File: config.mk
export PLATFORM = ihp-sg13g2
export DESIGN_NAME = fir_result_serializer_flat
export DESIGN_NICKNAME = d
export VERILOG_FILES = /design/src/rtl/fir_pkg.sv /design/src/rtl/fir_result_serializer_if.sv /design/src/rtl/fir_round_saturate.sv /design/src/rtl/fir_result_serializer.sv /design/src/flat_wrapper.sv
export SDC_FILE = /design/constraint.sdc
export NUM_CORES = 1
export LEC_CHECK = 0
export BUFFER_PORTS_ARGS = -buffer_cell sg13g2_buf_2
export CAP_MARGIN = 20
export CORE_ASPECT_RATIO = 2
export CORE_MARGIN = 20
export CORE_UTILIZATION = 35
export CTS_BUF_LIST = sg13g2_buf_8
export DETAILED_ROUTE_END_ITERATION = 12
export PLACE_DENSITY = 0.57
export SYNTH_ARGS = -nofsm -noshare
export SYNTH_HDL_FRONTEND = slang
export SYNTH_HIERARCHICAL = 1
export SYNTH_SLANG_ARGS = --single-unit
File: constraint.sdc
create_clock -name clock -period 1.36 [get_ports clock]
set_input_delay 0.204 -clock clock [delete_from_list [all_inputs] [get_ports clock]]
set_output_delay 0.204 -clock clock [all_outputs]
set_load 0.05 [all_outputs]
File: src/rtl/fir_pkg.sv
// Shared constants and state type for the FIR result serializer.
// Defaults describe a Q15 FIR with a 38-bit accumulator and 16-bit samples.
package fir_pkg;

  localparam int unsigned BYTE_WIDTH           = 8;
  localparam int unsigned OUTPUT_WIDTH_DEFAULT = 38;
  localparam int unsigned SHIFT_DEFAULT        = 15;
  localparam int unsigned SAMPLE_WIDTH_DEFAULT = 16;

  typedef enum logic {
    Idle,
    Send
  } state_e;

  function automatic int unsigned num_bytes(int unsigned width);
    return (width + BYTE_WIDTH - 1) / BYTE_WIDTH;
  endfunction

endpackage

File: src/rtl/fir_result_serializer_if.sv
// Result-capture and byte-stream signals between the FIR datapath, the serializer
// and the UART transmitter.
interface fir_result_serializer_if
  import fir_pkg::*;
#(
  parameter int unsigned OUTPUT_WIDTH = OUTPUT_WIDTH_DEFAULT
);

  logic                    result_valid;
  logic [OUTPUT_WIDTH-1:0] result;
  logic                    result_ready;
  logic                    tx_valid;
  logic [BYTE_WIDTH-1:0]   tx_data;
  logic                    tx_ready;
  logic                    sat_flag;
  logic                    overrun;

  // Producer of results and consumer of bytes.
  modport master (
    output result_valid,
    output result,
    input  result_ready,
    input  tx_valid,
    input  tx_data,
    output tx_ready,
    input  sat_flag,
    input  overrun
  );

  // The serializer itself.
  modport slave (
    input  result_valid,
    input  result,
    output result_ready,
    output tx_valid,
    output tx_data,
    input  tx_ready,
    output sat_flag,
    output overrun
  );

endinterface

File: src/rtl/fir_round_saturate.sv
// Rounds a signed FIR accumulator by SHIFT bits (round half up) and clamps the
// result to a signed SAMPLE_WIDTH sample, flagging when clamping occurred.
module fir_round_saturate
  import fir_pkg::*;
#(
  parameter int unsigned OUTPUT_WIDTH = OUTPUT_WIDTH_DEFAULT,
  parameter int unsigned SHIFT        = SHIFT_DEFAULT,
  parameter int unsigned SAMPLE_WIDTH = SAMPLE_WIDTH_DEFAULT
) (
  input  logic signed [OUTPUT_WIDTH-1:0] result,
  output logic signed [SAMPLE_WIDTH-1:0] sample,
  output logic                           sat
);

  // One extra bit so adding the rounding half can never overflow.
  localparam int unsigned SumWidth = OUTPUT_WIDTH + 1;

  localparam logic signed [SumWidth-1:0] Half   = SumWidth'(1) << (SHIFT - 1);
  localparam logic signed [SumWidth-1:0] MaxVal =
    {{(SumWidth - SAMPLE_WIDTH + 1){1'b0}}, {(SAMPLE_WIDTH - 1){1'b1}}};
  localparam logic signed [SumWidth-1:0] MinVal =
    {{(SumWidth - SAMPLE_WIDTH + 1){1'b1}}, {(SAMPLE_WIDTH - 1){1'b0}}};

  logic signed [SumWidth-1:0] sum;
  logic signed [SumWidth-1:0] rounded;

  always_comb begin
    sum     = SumWidth'(result) + Half;
    rounded = sum >>> SHIFT;
    sample  = rounded[SAMPLE_WIDTH-1:0];
    sat     = 1'b0;
    if (rounded > MaxVal) begin
      sample = MaxVal[SAMPLE_WIDTH-1:0];
      sat    = 1'b1;
    end else if (rounded < MinVal) begin
      sample = MinVal[SAMPLE_WIDTH-1:0];
      sat    = 1'b1;
    end
  end

endmodule

File: src/rtl/fir_result_serializer.sv
// Captures a finished FIR result and streams it LSB-first as bytes to a UART.
// Define FIR_SATURATE_EN to send a rounded, clamped sample instead of the full word.
module fir_result_serializer
  import fir_pkg::*;
#(
  parameter int unsigned OUTPUT_WIDTH = OUTPUT_WIDTH_DEFAULT,
  parameter int unsigned SHIFT        = SHIFT_DEFAULT,
  parameter int unsigned SAMPLE_WIDTH = SAMPLE_WIDTH_DEFAULT
) (
  input  logic                    clock,
  input  logic                    reset,
  fir_result_serializer_if.slave  bus
);

  if (SHIFT < 1 || SHIFT >= OUTPUT_WIDTH || SAMPLE_WIDTH < 2 || SAMPLE_WIDTH > OUTPUT_WIDTH)
  begin : g_bad_cfg
    $error("fir_result_serializer: unsupported SHIFT/SAMPLE_WIDTH for OUTPUT_WIDTH");
  end

`ifdef FIR_SATURATE_EN
  localparam int unsigned DataWidth = SAMPLE_WIDTH;
`else
  localparam int unsigned DataWidth = OUTPUT_WIDTH;
`endif
  localparam int unsigned NumBytes  = num_bytes(DataWidth);
  localparam int unsigned WordWidth = NumBytes * BYTE_WIDTH;
  localparam int unsigned IdxWidth  = (NumBytes > 1) ? $clog2(NumBytes) : 1;
  localparam logic [IdxWidth-1:0] LastIdx = IdxWidth'(NumBytes - 1);

  state_e                state_q, state_d;
  logic [WordWidth-1:0]  word_q, word_d;
  logic [IdxWidth-1:0]   idx_q, idx_d;
  logic                  overrun_q, overrun_d;
  logic [WordWidth-1:0]  load_word;
  logic                  sat;
  logic                  capture;

`ifdef FIR_SATURATE_EN
  logic signed [SAMPLE_WIDTH-1:0] sample;

  fir_round_saturate #(
    .OUTPUT_WIDTH (OUTPUT_WIDTH),
    .SHIFT        (SHIFT),
    .SAMPLE_WIDTH (SAMPLE_WIDTH)
  ) u_round_saturate (
    .result (bus.result),
    .sample (sample),
    .sat    (sat)
  );

  assign load_word = WordWidth'(sample);
`else
  assign load_word = WordWidth'($signed(bus.result));
  assign sat       = 1'b0;
`endif

  always_comb begin
    state_d          = state_q;
    word_d           = word_q;
    idx_d            = idx_q;
    overrun_d        = overrun_q;
    capture          = 1'b0;
    bus.result_ready = (state_q == Idle);
    bus.tx_valid     = (state_q == Send);
    bus.tx_data      = word_q[BYTE_WIDTH-1:0];

    unique case (state_q)
      Idle: begin
        if (bus.result_valid) begin
          capture = 1'b1;
          word_d  = load_word;
          idx_d   = '0;
          state_d = Send;
        end
      end
      Send: begin
        // A result arriving now is dropped; only the sticky flag records it.
        if (bus.result_valid) begin
          overrun_d = 1'b1;
        end
        if (bus.tx_ready) begin
          word_d = word_q >> BYTE_WIDTH;
          idx_d  = idx_q + 1'b1;
          if (idx_q == LastIdx) begin
            idx_d   = '0;
            state_d = Idle;
          end
        end
      end
      default: state_d = Idle;
    endcase

    // A result presented during reset is never captured, so it cannot flag.
    bus.sat_flag = capture & sat & reset;
  end

  always_ff @(posedge clock) begin
    if (!reset) begin
      state_q   <= Idle;
      word_q    <= '0;
      idx_q     <= '0;
      overrun_q <= 1'b0;
    end else begin
      state_q   <= state_d;
      word_q    <= word_d;
      idx_q     <= idx_d;
      overrun_q <= overrun_d;
    end
  end

  assign bus.overrun = overrun_q;

endmodule

File: src/flat_wrapper.sv
// flat-port wrapper written by rule: the top's interface ports become plain ports
module fir_result_serializer_flat import fir_pkg::*;
#(
  parameter int unsigned OUTPUT_WIDTH = OUTPUT_WIDTH_DEFAULT,
  parameter int unsigned SHIFT        = SHIFT_DEFAULT,
  parameter int unsigned SAMPLE_WIDTH = SAMPLE_WIDTH_DEFAULT
)
  (clock, reset, bus_result_valid, bus_result, bus_result_ready, bus_tx_valid, bus_tx_data, bus_tx_ready, bus_sat_flag, bus_overrun);
  fir_result_serializer_if #(.OUTPUT_WIDTH(OUTPUT_WIDTH)) bus_i ();
  input  logic clock;
  input  logic reset;
  input wire logic [$bits(bus_i.result_valid)-1:0] bus_result_valid;
  input wire logic [$bits(bus_i.result)-1:0] bus_result;
  output wire logic [$bits(bus_i.result_ready)-1:0] bus_result_ready;
  output wire logic [$bits(bus_i.tx_valid)-1:0] bus_tx_valid;
  output wire logic [$bits(bus_i.tx_data)-1:0] bus_tx_data;
  input wire logic [$bits(bus_i.tx_ready)-1:0] bus_tx_ready;
  output wire logic [$bits(bus_i.sat_flag)-1:0] bus_sat_flag;
  output wire logic [$bits(bus_i.overrun)-1:0] bus_overrun;
  assign bus_i.result_valid = bus_result_valid;
  assign bus_i.result = bus_result;
  assign bus_result_ready = bus_i.result_ready;
  assign bus_tx_valid = bus_i.tx_valid;
  assign bus_tx_data = bus_i.tx_data;
  assign bus_i.tx_ready = bus_tx_ready;
  assign bus_sat_flag = bus_i.sat_flag;
  assign bus_overrun = bus_i.overrun;
  fir_result_serializer #(.OUTPUT_WIDTH(OUTPUT_WIDTH), .SHIFT(SHIFT), .SAMPLE_WIDTH(SAMPLE_WIDTH)) u_core (.clock(clock), .reset(reset), .bus(bus_i));
endmodule
==> metrics.json, run 1 <==
{
  "cts_setup_buffers": {"value": 0},
  "fin_nets": {"value": 407},
  "preCtsSetupSlack": {"value": 0.2533, "unit": "ns"},
  "synth.area.top_cells": {"value": "dfrbpq_1, a221oi_1, nor3_1"},
  "post-route-drc-count": {"value": 0},
  "cts_made_buffers": {"value": 9},
  "post-place-cells": {"value": 354},
  "vdd.ir_drop.worst": {"value": 5.042, "unit": "mV"},
  "yosys_warnings": {"value": 4},
  "clk_transition_reported_paths": {"value": 0.03, "unit": "ns"},
  "area_growth": {"value": 22.26, "unit": "%"},
  "cts.root.buffer_cell": {"value": "buf_8"},
  "grt.overflow.total": {"value": 0},
  "detailedPlacementHpwl": {"value": 7195, "unit": "um"},
  "postCtsHoldBufs": {"value": 0},
  "layout_worst_path_cycle_share": {"value": 82.46, "unit": "%"},
  "post_synthesis_register_bit_count": {"value": 43},
  "layout.core_utilization": {"value": 44.27, "unit": "%"},
  "share_comb_of_total_power": {"value": 12.3, "unit": "%"},
  "die_h": {"value": 195.5, "unit": "um"},
  "power.switching": {"value": 0.0005980, "unit": "W"},
  "cts_max_path_buffers": {"value": 2},
  "drive_gt1_share": {"value": 17.93, "unit": "%"},
  "io_pins": {"value": 54},
  "run_status": {"value": "finished clean"},
  "worst_slew_margin_rel": {"value": 90.18, "unit": "%"},
  "critPathCapture": {"value": "u_core/word_q[12]"},
  "p_clk_share": {"value": 27.2, "unit": "%"},
  "post-synth-top-count-cell": {"value": "dfrbpq_1"},
  "grt_max_degree": {"value": 9},
  "drv.max_cap_violation_count": {"value": 0},
  "layout.filler_cells": {"value": 752},
  "route.antenna.remaining_nets": {"value": 0},
  "htree_levels": {"value": 3},
  "yosysSeqAreaShare": {"value": 49.79, "unit": "%"},
  "port-buffer-count": {"value": 52},
  "timing.critical_path.fanout_max": {"value": 6},
  "placementRows": {"value": 40},
  "multiInputGateArea": {"value": 1675, "unit": "um2"},
  "finalHoldViolations": {"value": 0},
  "grt_antenna_before_repair": {"value": 0},
  "n_antenna_cell": {"value": 0},
  "min_period": {"value": 1.121, "unit": "ns"},
  "post_synth_num_cell_types": {"value": 25},
  "cellInternalPower": {"value": 0.002481, "unit": "W"},
  "gp_congestion": {"value": 0.5062},
  "clock_sinks": {"value": 43},
  "timing.final.max_slew_violations": {"value": 0},
  "seqCellArea": {"value": 2107, "unit": "um2"},
  "critical_path.startpoint": {"value": "u_core/bus.tx_valid"},
  "synth_largest_area_cell": {"value": "dfrbpq_1"},
  "cts.repair.resized": {"value": 0},
  "timing.reg2reg.setup_slack": {"value": 0.24, "unit": "ns"},
  "core_region_area": {"value": 11680, "unit": "um2"},
  "detailedRoute.firstPassIterationCount": {"value": 4},
  "die-width": {"value": 117.7, "unit": "um"},
  "synth-main-ff-cell": {"value": "dfrbpq_1"},
  "cts_tree": {"value": "built"},
  "worst_path_arrival": {"value": 1.16, "unit": "ns"},
  "grt_util_all_layers": {"value": 5.743, "unit": "%"},
  "grt_setup_unrepaired": {"value": "false"},
  "synth.avg_cell_area": {"value": 16.72, "unit": "um2"},
  "layout_setup_ws": {"value": 0.2386, "unit": "ns"},
  "worstSkewPairLatency": {"value": 0.18, "unit": "ns"},
  "filler_free_cell_count_of_the_finished_design": {"value": 368},
  "viasPerCell": {"value": 5.584},
  "reg2reg_launch_point": {"value": "u_core/bus.tx_valid"},
  "grt_first_pass_wirelength": {"value": 14230, "unit": "um"},
  "setup.worst_path.start_class": {"value": "register"},
  "tapcell.inserted": {"value": 0},
  "detail_route.wl_per_cell": {"value": 24.70, "unit": "um"},
  "cell_leakage_power": {"value": 424.8, "unit": "nW"},
  "setup_total_negative_slack": {"value": 0, "unit": "ns"},
  "worstHoldPathType": {"value": "in2reg"},
  "detailedRoute.firstIterationViolations": {"value": 136},
  "timing_worst_slew_pin_value": {"value": 0.2462, "unit": "ns"},
  "vias": {"value": 2055},
  "synthCells": {"value": 253},
  "initial_utilization": {"value": 36.21, "unit": "%"},
  "worst-r2r-cell-count": {"value": 6},
  "yosys-top-cells-count": {"value": "dfrbpq_1, nor2_1, a221oi_1, nor3_1, nor2b_1"},
  "crit_path_end_kind": {"value": "register"},
  "dieArea": {"value": 23020, "unit": "um2"},
  "syn-cell-area": {"value": 4231, "unit": "um2"},
  "cp_data_required_time": {"value": 1.40, "unit": "ns"},
  "seq_power_share": {"value": 60.6, "unit": "%"},
  "fanout_violations": {"value": 0},
  "r2r_end": {"value": "u_core/word_q[12]"},
  "power.share.switching": {"value": 19.42, "unit": "%"},
  "grt_pass1_vias": {"value": 2197},
  "totalWireLength": {"value": 9091, "unit": "um"},
  "criticalPathCategory": {"value": "reg2reg"},
  "power_per_cell_area": {"value": 595.2, "unit": "nW/um2"},
  "clock_skew": {"value": 0.003272, "unit": "ns"},
  "final-setup-viol-count": {"value": 0},
  "report.power.total": {"value": 0.003079, "unit": "W"},
  "synth_largest_type_area_fraction": {"value": 49.79, "unit": "%"},
  "fmaxAchievable": {"value": 0.8917, "unit": "GHz"}
}
-- critical path, cell delays in order, from the launching register on --
cell and delay [ns]:
dfrbpq_1 0.22, buf_1 0.14, buf_1 0.13, buf_1 0.14, buf_1 0.15, a221oi_1 0.10
nor3_1 0.10
-- cell type report --
cell class                      instances  share of cell area [%]
Multi-Input combinational cell        166                   32.37
Sequential cell                        43                   40.72
Inverter                                9                  0.9470
Clock buffer                            9                   4.104
Clock inverter                          5                  0.5261
Tie cell                               44                   6.173
Timing Repair Buffer                   92                   15.15
-- cells by family after synthesis --
family          synth area share [%]
flops                          49.79
simple gates                   25.47
other cells                   0.3431
mux                           0.4288
buf+inv                        10.29
xor+xnor                      0.3431
compound gates                 13.34
-- power by group through the flow --
stage / clock network (W) / logic, W / registers, W
after floorplan: 0 / 0.000279 / 0.00187
after global placement: 0 / 0.000374 / 0.00188
after detailed placement: 0 / 0.000377 / 0.00188
after CTS: 0.000863 / 0.000379 / 0.00186
after global routing: 0.000911 / 0.000420 / 0.00187
final: 0.000836 / 0.000379 / 0.00186
-- layer usage --
metal,vias to the layer above,track usage [%],wire length (um)
Metal5,-,0,0
Metal3,18,8.091,3613
Metal2,928,15.82,5329
Metal4,0,0,148
Metal1,1109,-,-
-- stage by stage --
stage | cell area (um2) | hold slack (ns)
finish | 5173 | 0.1987
global route | 5173 | 0.1980
CTS | 5173 | 0.1919
detailed placement | 4933 | 0.2835
global placement | 4933 | 0.2734
floorplan | 4536 | 0.2888
-- cell usage in the layout (no fill, tap or decap), types with 10 or more instances in the layout --
| cell type | n |
|---|---|
| a221oi_1 | 32 |
| buf_1 | 36 |
| buf_2 | 55 |
| buf_8 | 10 |
| dfrbpq_1 | 43 |
| inv_1 | 14 |
| nor2_1 | 34 |
| nor2b_1 | 29 |
| nor3_1 | 32 |
| tiehi | 43 |
-- sequential cells by signal, summed over array words and instances, names as in the netlist --
signal and cells:
u_core/word_q 38, u_core/bus.overrun 1, u_core/bus.tx_valid 1, u_core/idx_q 3
-- worst min-delay path by stage --
stage | slack, ns | from | to | cells after the start
4_1_cts | 0.19 | reset | u_core/word_q[32] | 2
6_report | 0.20 | reset | u_core/word_q[32] | 2
3_5_place_dp | 0.28 | u_core/bus.overrun | u_core/bus.overrun | 2
3_3_place_gp | 0.27 | u_core/bus.overrun | u_core/bus.overrun | 2
2_1_floorplan | 0.29 | u_core/word_q[0] | u_core/word_q[0] | 2
5_1_grt | 0.20 | reset | u_core/word_q[32] | 2
(Power assumes the default switching activity.)
==> run 2, diff against run 1 <==
==> constraint.sdc (replaced) <==
create_clock -name clock -period 1.1 [get_ports clock]
set_input_delay 0.165 -clock clock [delete_from_list [all_inputs] [get_ports clock]]
set_output_delay 0.165 -clock clock [all_outputs]
set_load 0.05 [all_outputs]
==> metrics.json, run 2 (synthesis gave the netlist of run 1 again) <==
{
  "io_pins": {"value": 54, "change": "unchanged"},
  "layout_setup_ws": {"value": 0.09384, "unit": "ns", "change": "was 0.2386 ns"},
  "vdd.ir_drop.worst": {"value": 5.279, "unit": "mV", "change": "was 5.042 mV"},
  "setup_total_negative_slack": {"value": 0, "unit": "ns", "change": "unchanged"},
  "die-width": {"value": 117.7, "unit": "um", "change": "unchanged"},
  "clk_transition_reported_paths": {"value": 0.03, "unit": "ns", "change": "about the same"},
  "tapcell.inserted": {"value": 0, "change": "unchanged"},
  "post-route-drc-count": {"value": 0, "change": "unchanged"},
  "drv.max_cap_violation_count": {"value": 0, "change": "unchanged"},
  "cell_leakage_power": {"value": 421.7, "unit": "nW", "change": "was 424.8 nW"},
  "viasPerCell": {"value": 5.575, "change": "was 5.584"},
  "r2r_end": {"value": "u_core/word_q[4]", "change": "was u_core/word_q[12]"},
  "grt_antenna_before_repair": {"value": 0, "change": "unchanged"},
  "layout_worst_path_cycle_share": {"value": 91.47, "unit": "%", "change": "was 82.46%"},
  "detailedRoute.firstPassIterationCount": {"value": 5, "change": "was 4"},
  "min_period": {"value": 1.006, "unit": "ns", "change": "was 1.121 ns"},
  "seqCellArea": {"value": 2107, "unit": "um2", "change": "unchanged"},
  "die_h": {"value": 195.5, "unit": "um", "change": "unchanged"},
  "grt.overflow.total": {"value": 0, "change": "unchanged"},
  "registers.top_by_ff_count": {"value": "u_core/word_q", "change": "unchanged"},
  "timing.critical_path.cells": {"value": "buf_2, buf_1, buf_1, nor2b_1, a221oi_1, nor3_1", "change": "was buf_1, buf_1, buf_1, buf_1, a221oi_1, nor3_1"},
  "family_with_the_most_delay_on_the_worst_path": {"value": "buffers and inverters", "change": "unchanged"},
  "dieArea": {"value": 23020, "unit": "um2", "change": "unchanged"},
  "setup.worst_path.start_class": {"value": "register", "change": "unchanged"},
  "cts_setup_buffers": {"value": 0, "change": "unchanged"},
  "area_growth": {"value": 23.03, "unit": "%", "change": "was 22.26%"},
  "detail_route.wl_per_cell": {"value": 24.14, "unit": "um", "change": "was 24.70 um"},
  "worst_slew_margin_rel": {"value": 92.42, "unit": "%", "change": "was 90.18%"},
  "totalWireLength": {"value": 8909, "unit": "um", "change": "was 9091 um"},
  "multiInputGateArea": {"value": 1675, "unit": "um2", "change": "unchanged"},
  "critical_path.most_common_cell": {"value": "buf_1", "change": "unchanged"},
  "grt_max_degree": {"value": 9, "change": "unchanged"},
  "cts_max_path_buffers": {"value": 2, "change": "unchanged"},
  "layout.filler_cells": {"value": 761, "change": "was 752"},
  "clock_sinks": {"value": 43, "change": "unchanged"},
  "worst_path_arrival": {"value": 1.06, "unit": "ns", "change": "was 1.16 ns"},
  "detailedRoute.firstIterationViolations": {"value": 153, "change": "was 136"},
  "htree_levels": {"value": 3, "change": "unchanged"},
  "run_status": {"value": "finished clean", "change": "unchanged"},
  "fanout_violations": {"value": 0, "change": "unchanged"},
  "detailedPlacementHpwl": {"value": 7217, "unit": "um", "change": "was 7195 um"},
  "timing.reg2reg.setup_slack": {"value": 0.09, "unit": "ns", "change": "was 0.24 ns"},
  "route.antenna.remaining_nets": {"value": 0, "change": "unchanged"},
  "cp_data_required_time": {"value": 1.15, "unit": "ns", "change": "was 1.40 ns"},
  "critical_path.startpoint": {"value": "u_core/bus.tx_valid", "change": "unchanged"},
  "cts_made_buffers": {"value": 9, "change": "unchanged"},
  "timing.critical_path.fanout_max": {"value": 7, "change": "was 6"},
  "clock_skew": {"value": 0.002002, "unit": "ns", "change": "was 0.003272 ns"},
  "critPathCapture": {"value": "u_core/word_q[4]", "change": "was u_core/word_q[12]"},
  "path_depth": {"value": 6, "change": "unchanged"},
  "worst-r2r-cell-count": {"value": 6, "change": "unchanged"},
  "grt_first_pass_wirelength": {"value": 13870, "unit": "um", "change": "was 14230 um"},
  "core_region_area": {"value": 11680, "unit": "um2", "change": "unchanged"},
  "port-buffer-count": {"value": 52, "change": "unchanged"},
  "timing.final.max_slew_violations": {"value": 0, "change": "unchanged"},
  "power_per_cell_area": {"value": 731.2, "unit": "nW/um2", "change": "was 595.2 nW/um2"},
  "metal3RoutedLength": {"value": 3455, "unit": "um", "change": "was 3613 um"},
  "vias": {"value": 2057, "change": "was 2055"},
  "layout_top_registers": {"value": "u_core/word_q (38), u_core/idx_q (3)", "change": "unchanged"},
  "drive_gt1_share": {"value": 20.60, "unit": "%", "change": "was 17.93%"},
  "final_common_cell": {"value": "buf_2", "change": "unchanged"},
  "initial_utilization": {"value": 36.21, "unit": "%", "change": "unchanged"},
  "grt_util_all_layers": {"value": 5.562, "unit": "%", "change": "was 5.743%"},
  "gp_congestion": {"value": 0.5163, "change": "was 0.5062"},
  "fmaxAchievable": {"value": 0.9939, "unit": "GHz", "change": "was 0.8917 GHz"},
  "fin_nets": {"value": 408, "change": "was 407"},
  "criticalPathCategory": {"value": "reg2reg", "change": "unchanged"},
  "cts_tree": {"value": "built", "change": "unchanged"},
  "timing_worst_slew_pin_value": {"value": 0.1901, "unit": "ns", "change": "was 0.2462 ns"},
  "placementRows": {"value": 40, "change": "unchanged"},
  "n_antenna_cell": {"value": 0, "change": "unchanged"},
  "grt_setup_unrepaired": {"value": "false", "change": "unchanged"},
  "preCtsSetupSlack": {"value": 0.05418, "unit": "ns", "change": "was 0.2533 ns"},
  "crit_path_end_kind": {"value": "register", "change": "unchanged"},
  "final.hold.worst_slack": {"value": 0.1606, "unit": "ns", "change": "was 0.1987 ns"},
  "cts.root.buffer_cell": {"value": "buf_8", "change": "unchanged"},
  "route.metal4.wl": {"value": 204, "unit": "um", "change": "was 148 um"},
  "worstSkewPairLatency": {"value": 0.17, "unit": "ns", "change": "was 0.18 ns"},
  "worstHoldPathType": {"value": "in2reg", "change": "unchanged"},
  "grt_pass1_vias": {"value": 2136, "change": "was 2197"},
  "most-common-layout-cells": {"value": "buf_2, dfrbpq_1, tiehi", "change": "unchanged"},
  "wl_metal2": {"value": 5249, "unit": "um", "change": "was 5329 um"},
  "final-setup-viol-count": {"value": 0, "change": "unchanged"},
  "reg2reg_launch_point": {"value": "u_core/bus.tx_valid", "change": "unchanged"},
  "largest_reg_flops": {"value": 38, "change": "unchanged"},
  "cp_num_buf_inv": {"value": 3, "change": "was 4"},
  "critPathSlowestCell": {"value": "dfrbpq_1", "change": "unchanged"},
  "finalHoldViolations": {"value": 0, "change": "unchanged"},
  "critical-path-max-stage-delay": {"value": 0.23, "unit": "ns", "change": "was 0.22 ns"}
}
## run 2: changes by cell type in the layout (fill, tap and decap cells not counted), sizes merged
cell,delta
buf,+1
## run 2: metrics by stage
step	std cells	cell area (um2)	util (%)	total power (W)
2_1_floorplan	295	4536	-	0.002663
3_3_place_gp	355	4961	42.45	0.002792
3_5_place_dp	355	4961	42.45	0.002797
4_1_cts	369	5200	44.50	0.003843
5_1_grt	369	5206	44.55	0.003953
6_report	369	5206	44.55	0.003806
## run 2: how the worst min path moves through the flow
stage	from	cells after the start	endpoint
after CTS	reset	2	u_core/word_q[32]
after detailed placement	u_core/bus.overrun	2	u_core/bus.overrun
after global routing	reset	2	u_core/word_q[32]
after floorplan	bus_tx_ready	2	u_core/idx_q[0]
after global placement	u_core/bus.overrun	2	u_core/bus.overrun
final	reset	2	u_core/word_q[32]
## run 2: report_power, final
group / switching [W] / total [W] / internal, W
combinational: 0.000276 / 0.000472 / 0.000197
sequential: 0.0000416 / 0.00231 / 0.00226
clock: 0.000412 / 0.00103 / 0.000614
total: 0.000730 / 0.00381 / 0.00308
## run 2: what timing repair did
item	in CTS	in global routing
endpoints found under the hold margin	0	0
hold buffers	0	0
setup endpoints to repair	0	6
gates resized for setup	0	3
## run 2: area by class of cell
cell class | count | area share, %
clock buffer | 9 | 4.078
clock inverter | 5 | 0.5228
inverter | 9 | 0.9411
multi-input combinational | 166 | 32.17
sequential | 43 | 40.47
tie | 44 | 6.135
timing repair buffer | 93 | 15.68
## run 2: routing by layer
layer,global-route usage [%],up-vias,part of all wire (%)
Metal5,0,-,0
Metal4,0,0,2.3
Metal3,7.658,33,39
Metal2,15.56,914,59
Metal1,-,1110,-
==> run 3, diff against run 2 <==
--- a/config.mk
+++ b/config.mk
@@ -5,6 +5,7 @@
 export SDC_FILE = /design/constraint.sdc
 export NUM_CORES = 1
 export LEC_CHECK = 0
+export ABC_AREA = 1
 export BUFFER_PORTS_ARGS = -buffer_cell sg13g2_buf_2
 export CAP_MARGIN = 20
 export CORE_ASPECT_RATIO = 2
@@ -12,7 +13,7 @@
 export CORE_UTILIZATION = 35
 export CTS_BUF_LIST = sg13g2_buf_8
 export DETAILED_ROUTE_END_ITERATION = 12
-export PLACE_DENSITY = 0.57
+export PLACE_DENSITY = 0.58
 export SYNTH_ARGS = -nofsm -noshare
 export SYNTH_HDL_FRONTEND = slang
 export SYNTH_HIERARCHICAL = 1
==> metrics.json, run 3 <==
{
  "final-setup-viol-count": {"value": 0, "change": "unchanged"},
  "worst-r2r-cell-count": {"value": 6, "change": "unchanged"},
  "setup_total_negative_slack": {"value": 0, "unit": "ns", "change": "unchanged"},
  "vdd.ir_drop.worst": {"value": 6.046, "unit": "mV", "change": "was 5.279 mV"},
  "layout_top_registers": {"value": "u_core/word_q (38), u_core/idx_q (3)", "change": "unchanged"},
  "route.antenna.remaining_nets": {"value": 0, "change": "unchanged"},
  "htree_levels": {"value": 3, "change": "unchanged"},
  "worstHoldPathType": {"value": "in2reg", "change": "unchanged"},
  "grt_pass1_vias": {"value": 1938, "change": "was 2136"},
  "run_status": {"value": "finished clean", "change": "unchanged"},
  "grt_antenna_before_repair": {"value": 0, "change": "unchanged"},
  "p_clk_share": {"value": 26.0, "unit": "%", "change": "was 27.0%"},
  "stdcell_area": {"value": 5017, "unit": "um2", "change": "was 5206 um2"},
  "seq_power_share": {"value": 60.3, "unit": "%", "change": "was 60.6%"},
  "totalWireLength": {"value": 7892, "unit": "um", "change": "was 8909 um"},
  "layout.core_utilization": {"value": 46.94, "unit": "%", "change": "was 44.55%"},
  "vias": {"value": 1874, "change": "was 2057"},
  "detailedRoute.firstPassIterationCount": {"value": 4, "change": "was 5"},
  "dieArea": {"value": 21770, "unit": "um2", "change": "was 23020 um2"},
  "final_common_cell": {"value": "a21oi_1", "change": "was buf_2"},
  "yosysSeqAreaShare": {"value": 53.78, "unit": "%", "change": "was 49.79%"},
  "post-place-cells": {"value": 348, "change": "was 355"},
  "tapcell.inserted": {"value": 0, "change": "unchanged"},
  "io_pins": {"value": 54, "change": "unchanged"},
  "grt_setup_unrepaired": {"value": "false", "change": "unchanged"},
  "power_per_cell_area": {"value": 780.7, "unit": "nW/um2", "change": "was 731.2 nW/um2"},
  "placementRows": {"value": 38, "change": "was 40"},
  "hold_path_startpoint": {"value": "bus_result[32]", "change": "was reset"},
  "post-synth-top-count-cell": {"value": "a21oi_1", "change": "was dfrbpq_1"},
  "synth.area.top_cells": {"value": "dfrbpq_1, a21oi_1, o21ai_1", "change": "was dfrbpq_1, a221oi_1, nor3_1"},
  "synthCells": {"value": 245, "change": "was 253"},
  "area_growth": {"value": 28.07, "unit": "%", "change": "was 23.03%"},
  "grt_max_degree": {"value": 9, "change": "unchanged"},
  "worstSkewPairLatency": {"value": 0.17, "unit": "ns", "change": "about the same"},
  "synth_largest_type_area_fraction": {"value": 53.78, "unit": "%", "change": "was 49.79%"},
  "post_synthesis_register_bit_count": {"value": 43, "change": "unchanged"},
  "clock_skew": {"value": 0.001743, "unit": "ns", "change": "was 0.002002 ns"},
  "cts_tree": {"value": "built", "change": "unchanged"},
  "most-common-layout-cells": {"value": "a21oi_1, buf_2, dfrbpq_1, tiehi, o21ai_1", "change": "was buf_2, dfrbpq_1, tiehi"},
  "seqCellArea": {"value": 2107, "unit": "um2", "change": "unchanged"},
  "cp_data_required_time": {"value": 0.94, "unit": "ns", "change": "was 1.15 ns"},
  "fmaxAchievable": {"value": 0.9936, "unit": "GHz", "change": "was 0.9939 GHz"},
  "cts.root.buffer_cell": {"value": "buf_8", "change": "unchanged"},
  "die-width": {"value": 114.8, "unit": "um", "change": "was 117.7 um"},
  "report.power.total": {"value": 0.003916, "unit": "W", "change": "was 0.003806 W"},
  "synth-main-ff-cell": {"value": "dfrbpq_1", "change": "unchanged"},
  "synth_largest_area_cell": {"value": "dfrbpq_1", "change": "unchanged"},
  "worst_slew_margin_rel": {"value": 92.43, "unit": "%", "change": "was 92.42%"},
  "reg2reg_launch_point": {"value": "u_core/bus.tx_valid", "change": "unchanged"},
  "detailedRoute.firstIterationViolations": {"value": 60, "change": "was 153"},
  "timing.critical_path.fanout_max": {"value": 8, "change": "was 7"},
  "yosys-top-cells-count": {"value": "a21oi_1, dfrbpq_1, o21ai_1", "change": "was dfrbpq_1, nor2_1, a221oi_1, nor3_1, nor2b_1"},
  "postCtsHoldBufs": {"value": 0, "change": "unchanged"},
  "n_antenna_cell": {"value": 0, "change": "unchanged"},
  "worst_path_arrival": {"value": 0.84, "unit": "ns", "change": "was 1.06 ns"},
  "finalHoldViolations": {"value": 0, "change": "unchanged"},
  "core_region_area": {"value": 10690, "unit": "um2", "change": "was 11680 um2"},
  "share_comb_of_total_power": {"value": 13.7, "unit": "%", "change": "was 12.4%"},
  "fanout_violations": {"value": 0, "change": "unchanged"},
  "grt.overflow.total": {"value": 0, "change": "unchanged"},
  "post_synth_num_cell_types": {"value": 20, "change": "was 25"},
  "cellInternalPower": {"value": 0.003130, "unit": "W", "change": "was 0.003076 W"},
  "timing_worst_slew_pin_value": {"value": 0.1898, "unit": "ns", "change": "was 0.1901 ns"},
  "cts_made_buffers": {"value": 9, "change": "unchanged"},
  "fin_nets": {"value": 404, "change": "was 408"},
  "grt_util_all_layers": {"value": 5.342, "unit": "%", "change": "was 5.562%"},
  "post-route-drc-count": {"value": 0, "change": "unchanged"},
  "drv.max_cap_violation_count": {"value": 0, "change": "unchanged"},
  "cell_leakage_power": {"value": 375.3, "unit": "nW", "change": "was 421.7 nW"},
  "criticalPathCategory": {"value": "reg2out", "change": "was reg2reg"},
  "largest_reg_flops": {"value": 38, "change": "unchanged"},
  "r2r_end": {"value": "u_core/word_q[5]", "change": "was u_core/word_q[4]"},
  "hold_depth": {"value": 3, "change": "was 2"},
  "drive_gt1_share": {"value": 21.37, "unit": "%", "change": "was 20.60%"},
  "clk_transition_reported_paths": {"value": 0.03, "unit": "ns", "change": "about the same"},
  "cts_max_path_buffers": {"value": 2, "change": "unchanged"},
  "timing.final.max_slew_violations": {"value": 0, "change": "unchanged"},
  "clock_sinks": {"value": 43, "change": "unchanged"},
  "crit_path_end_kind": {"value": "output pin", "change": "was register"},
  "min_period": {"value": 1.006, "unit": "ns", "change": "about the same"},
  "gp_congestion": {"value": 0.5321, "change": "was 0.5163"},
  "detailedPlacementHpwl": {"value": 6450, "unit": "um", "change": "was 7217 um"},
  "power.share.switching": {"value": 20.06, "unit": "%", "change": "was 19.18%"},
  "setup.worst_path.start_class": {"value": "register", "change": "unchanged"},
  "layout_worst_path_cycle_share": {"value": 91.50, "unit": "%", "change": "was 91.47%"},
  "yosys_warnings": {"value": 4, "change": "unchanged"},
  "registers.top_by_ff_count": {"value": "u_core/word_q", "change": "unchanged"},
  "syn-cell-area": {"value": 3917, "unit": "um2", "change": "was 4231 um2"},
  "timing.reg2reg.setup_slack": {"value": 0.10, "unit": "ns", "change": "was 0.09 ns"},
  "initial_utilization": {"value": 36.66, "unit": "%", "change": "was 36.21%"},
  "filler_free_cell_count_of_the_finished_design": {"value": 365, "change": "was 369"},
  "layout.filler_cells": {"value": 665, "change": "was 761"},
  "synth.avg_cell_area": {"value": 15.99, "unit": "um2", "change": "was 16.72 um2"},
  "die_h": {"value": 189.6, "unit": "um", "change": "was 195.5 um"},
  "timing.hold.worst_endpoint": {"value": "u_core/word_q[32]", "change": "unchanged"},
  "port-buffer-count": {"value": 52, "change": "unchanged"},
  "power.switching": {"value": 0.0007858, "unit": "W", "change": "was 0.0007299 W"},
  "placed_area": {"value": 4752, "unit": "um2", "change": "was 4961 um2"},
  "viasPerCell": {"value": 5.134, "change": "was 5.575"},
  "grt_first_pass_wirelength": {"value": 12360, "unit": "um", "change": "was 13870 um"},
  "detail_route.wl_per_cell": {"value": 21.62, "unit": "um", "change": "was 24.14 um"},
  "multiInputGateArea": {"value": 1497, "unit": "um2", "change": "was 1675 um2"}
}
run 3: cell types whose count changed after synthesis, sizes merged, moves of 3 or more:
cell	change
and2	-7
nor2	-16
nand3	-3
nand4	-3
nand2	+9
buf	-6
a22oi	+6
nor3	-29
inv	-3
a21oi	+63
a221oi	-32
nand3b	-7
o21ai	+26
run 3: cell families (layout without fill, tap and decap cells):
| logic type | Yosys count | in the layout | share of synthesized area, % |
|---|---|---|---|
| compound gates | 106 | 106 | 24.82 |
| buf+inv | 33 | 111 | 7.643 |
| flops | 43 | 43 | 53.78 |
| other cells | 2 | 44 | 0.3706 |
| simple gates | 61 | 61 | 13.39 |
run 3: how the worst max path moves through the flow:
stage                   startpoint  slack (ns)           endpoint
2_1_floorplan  u_core/bus.tx_valid        0.06  u_core/word_q[10]
3_3_place_gp   u_core/bus.tx_valid        0.10  u_core/word_q[33]
3_5_place_dp   u_core/bus.tx_valid        0.08  u_core/word_q[33]
4_1_cts        u_core/bus.tx_valid        0.02       bus_tx_valid
5_1_grt        u_core/bus.tx_valid       0.003  u_core/word_q[21]
6_report       u_core/bus.tx_valid        0.09       bus_tx_valid
run 3: cell type report:
cell class | instances | area share [%]
tie cells | 44 | 6.365
flip-flops and latches | 43 | 41.99
multi-input cells | 167 | 29.84
clock inverters | 5 | 0.5425
clock buffers | 9 | 4.231
repair buffers | 91 | 16.27
inverters | 6 | 0.7595
run 3: critical path, cell delays in order (launching register included):
cell and delay, ns:
dfrbpq_1 0.24, buf_2 0.16, buf_1 0.12, buf_2 0.16
run 3: metrics by stage:
step	setup slack [ns]	hold WS (ns)
final	0.09355	0.1894
after global routing	0.003265	0.1735
after CTS	0.01692	0.1751
after detailed placement	0.08204	0.2831
after global placement	0.1003	0.2752
after floorplan	0.06230	0.2895
run 3: power by group through the flow:
stage	Clock (W)	Sequential [W]	Combinational, W
final	0.00102	0.00236	0.000535
after global routing	0.00112	0.00237	0.000599
after CTS	0.00105	0.00236	0.000532
after detailed placement	0	0.00238	0.000529
after global placement	0	0.00238	0.000522
after floorplan	0	0.00237	0.000368
run 3: routing by layer:
| metal | vias to the layer above | routed length [um] | global-route usage [%] |
|---|---|---|---|
| Metal1 | 1063 | - | - |
| Metal2 | 805 | 4765 | 14.49 |
| Metal3 | 6 | 3109 | 7.541 |
| Metal4 | 0 | 17 | 0 |
| Metal5 | - | 0 | 0 |
run 3: what timing repair did:
action,CTS,global route
setup buffers,0,3
setup endpoints to repair,0,3
resized for setup,0,1
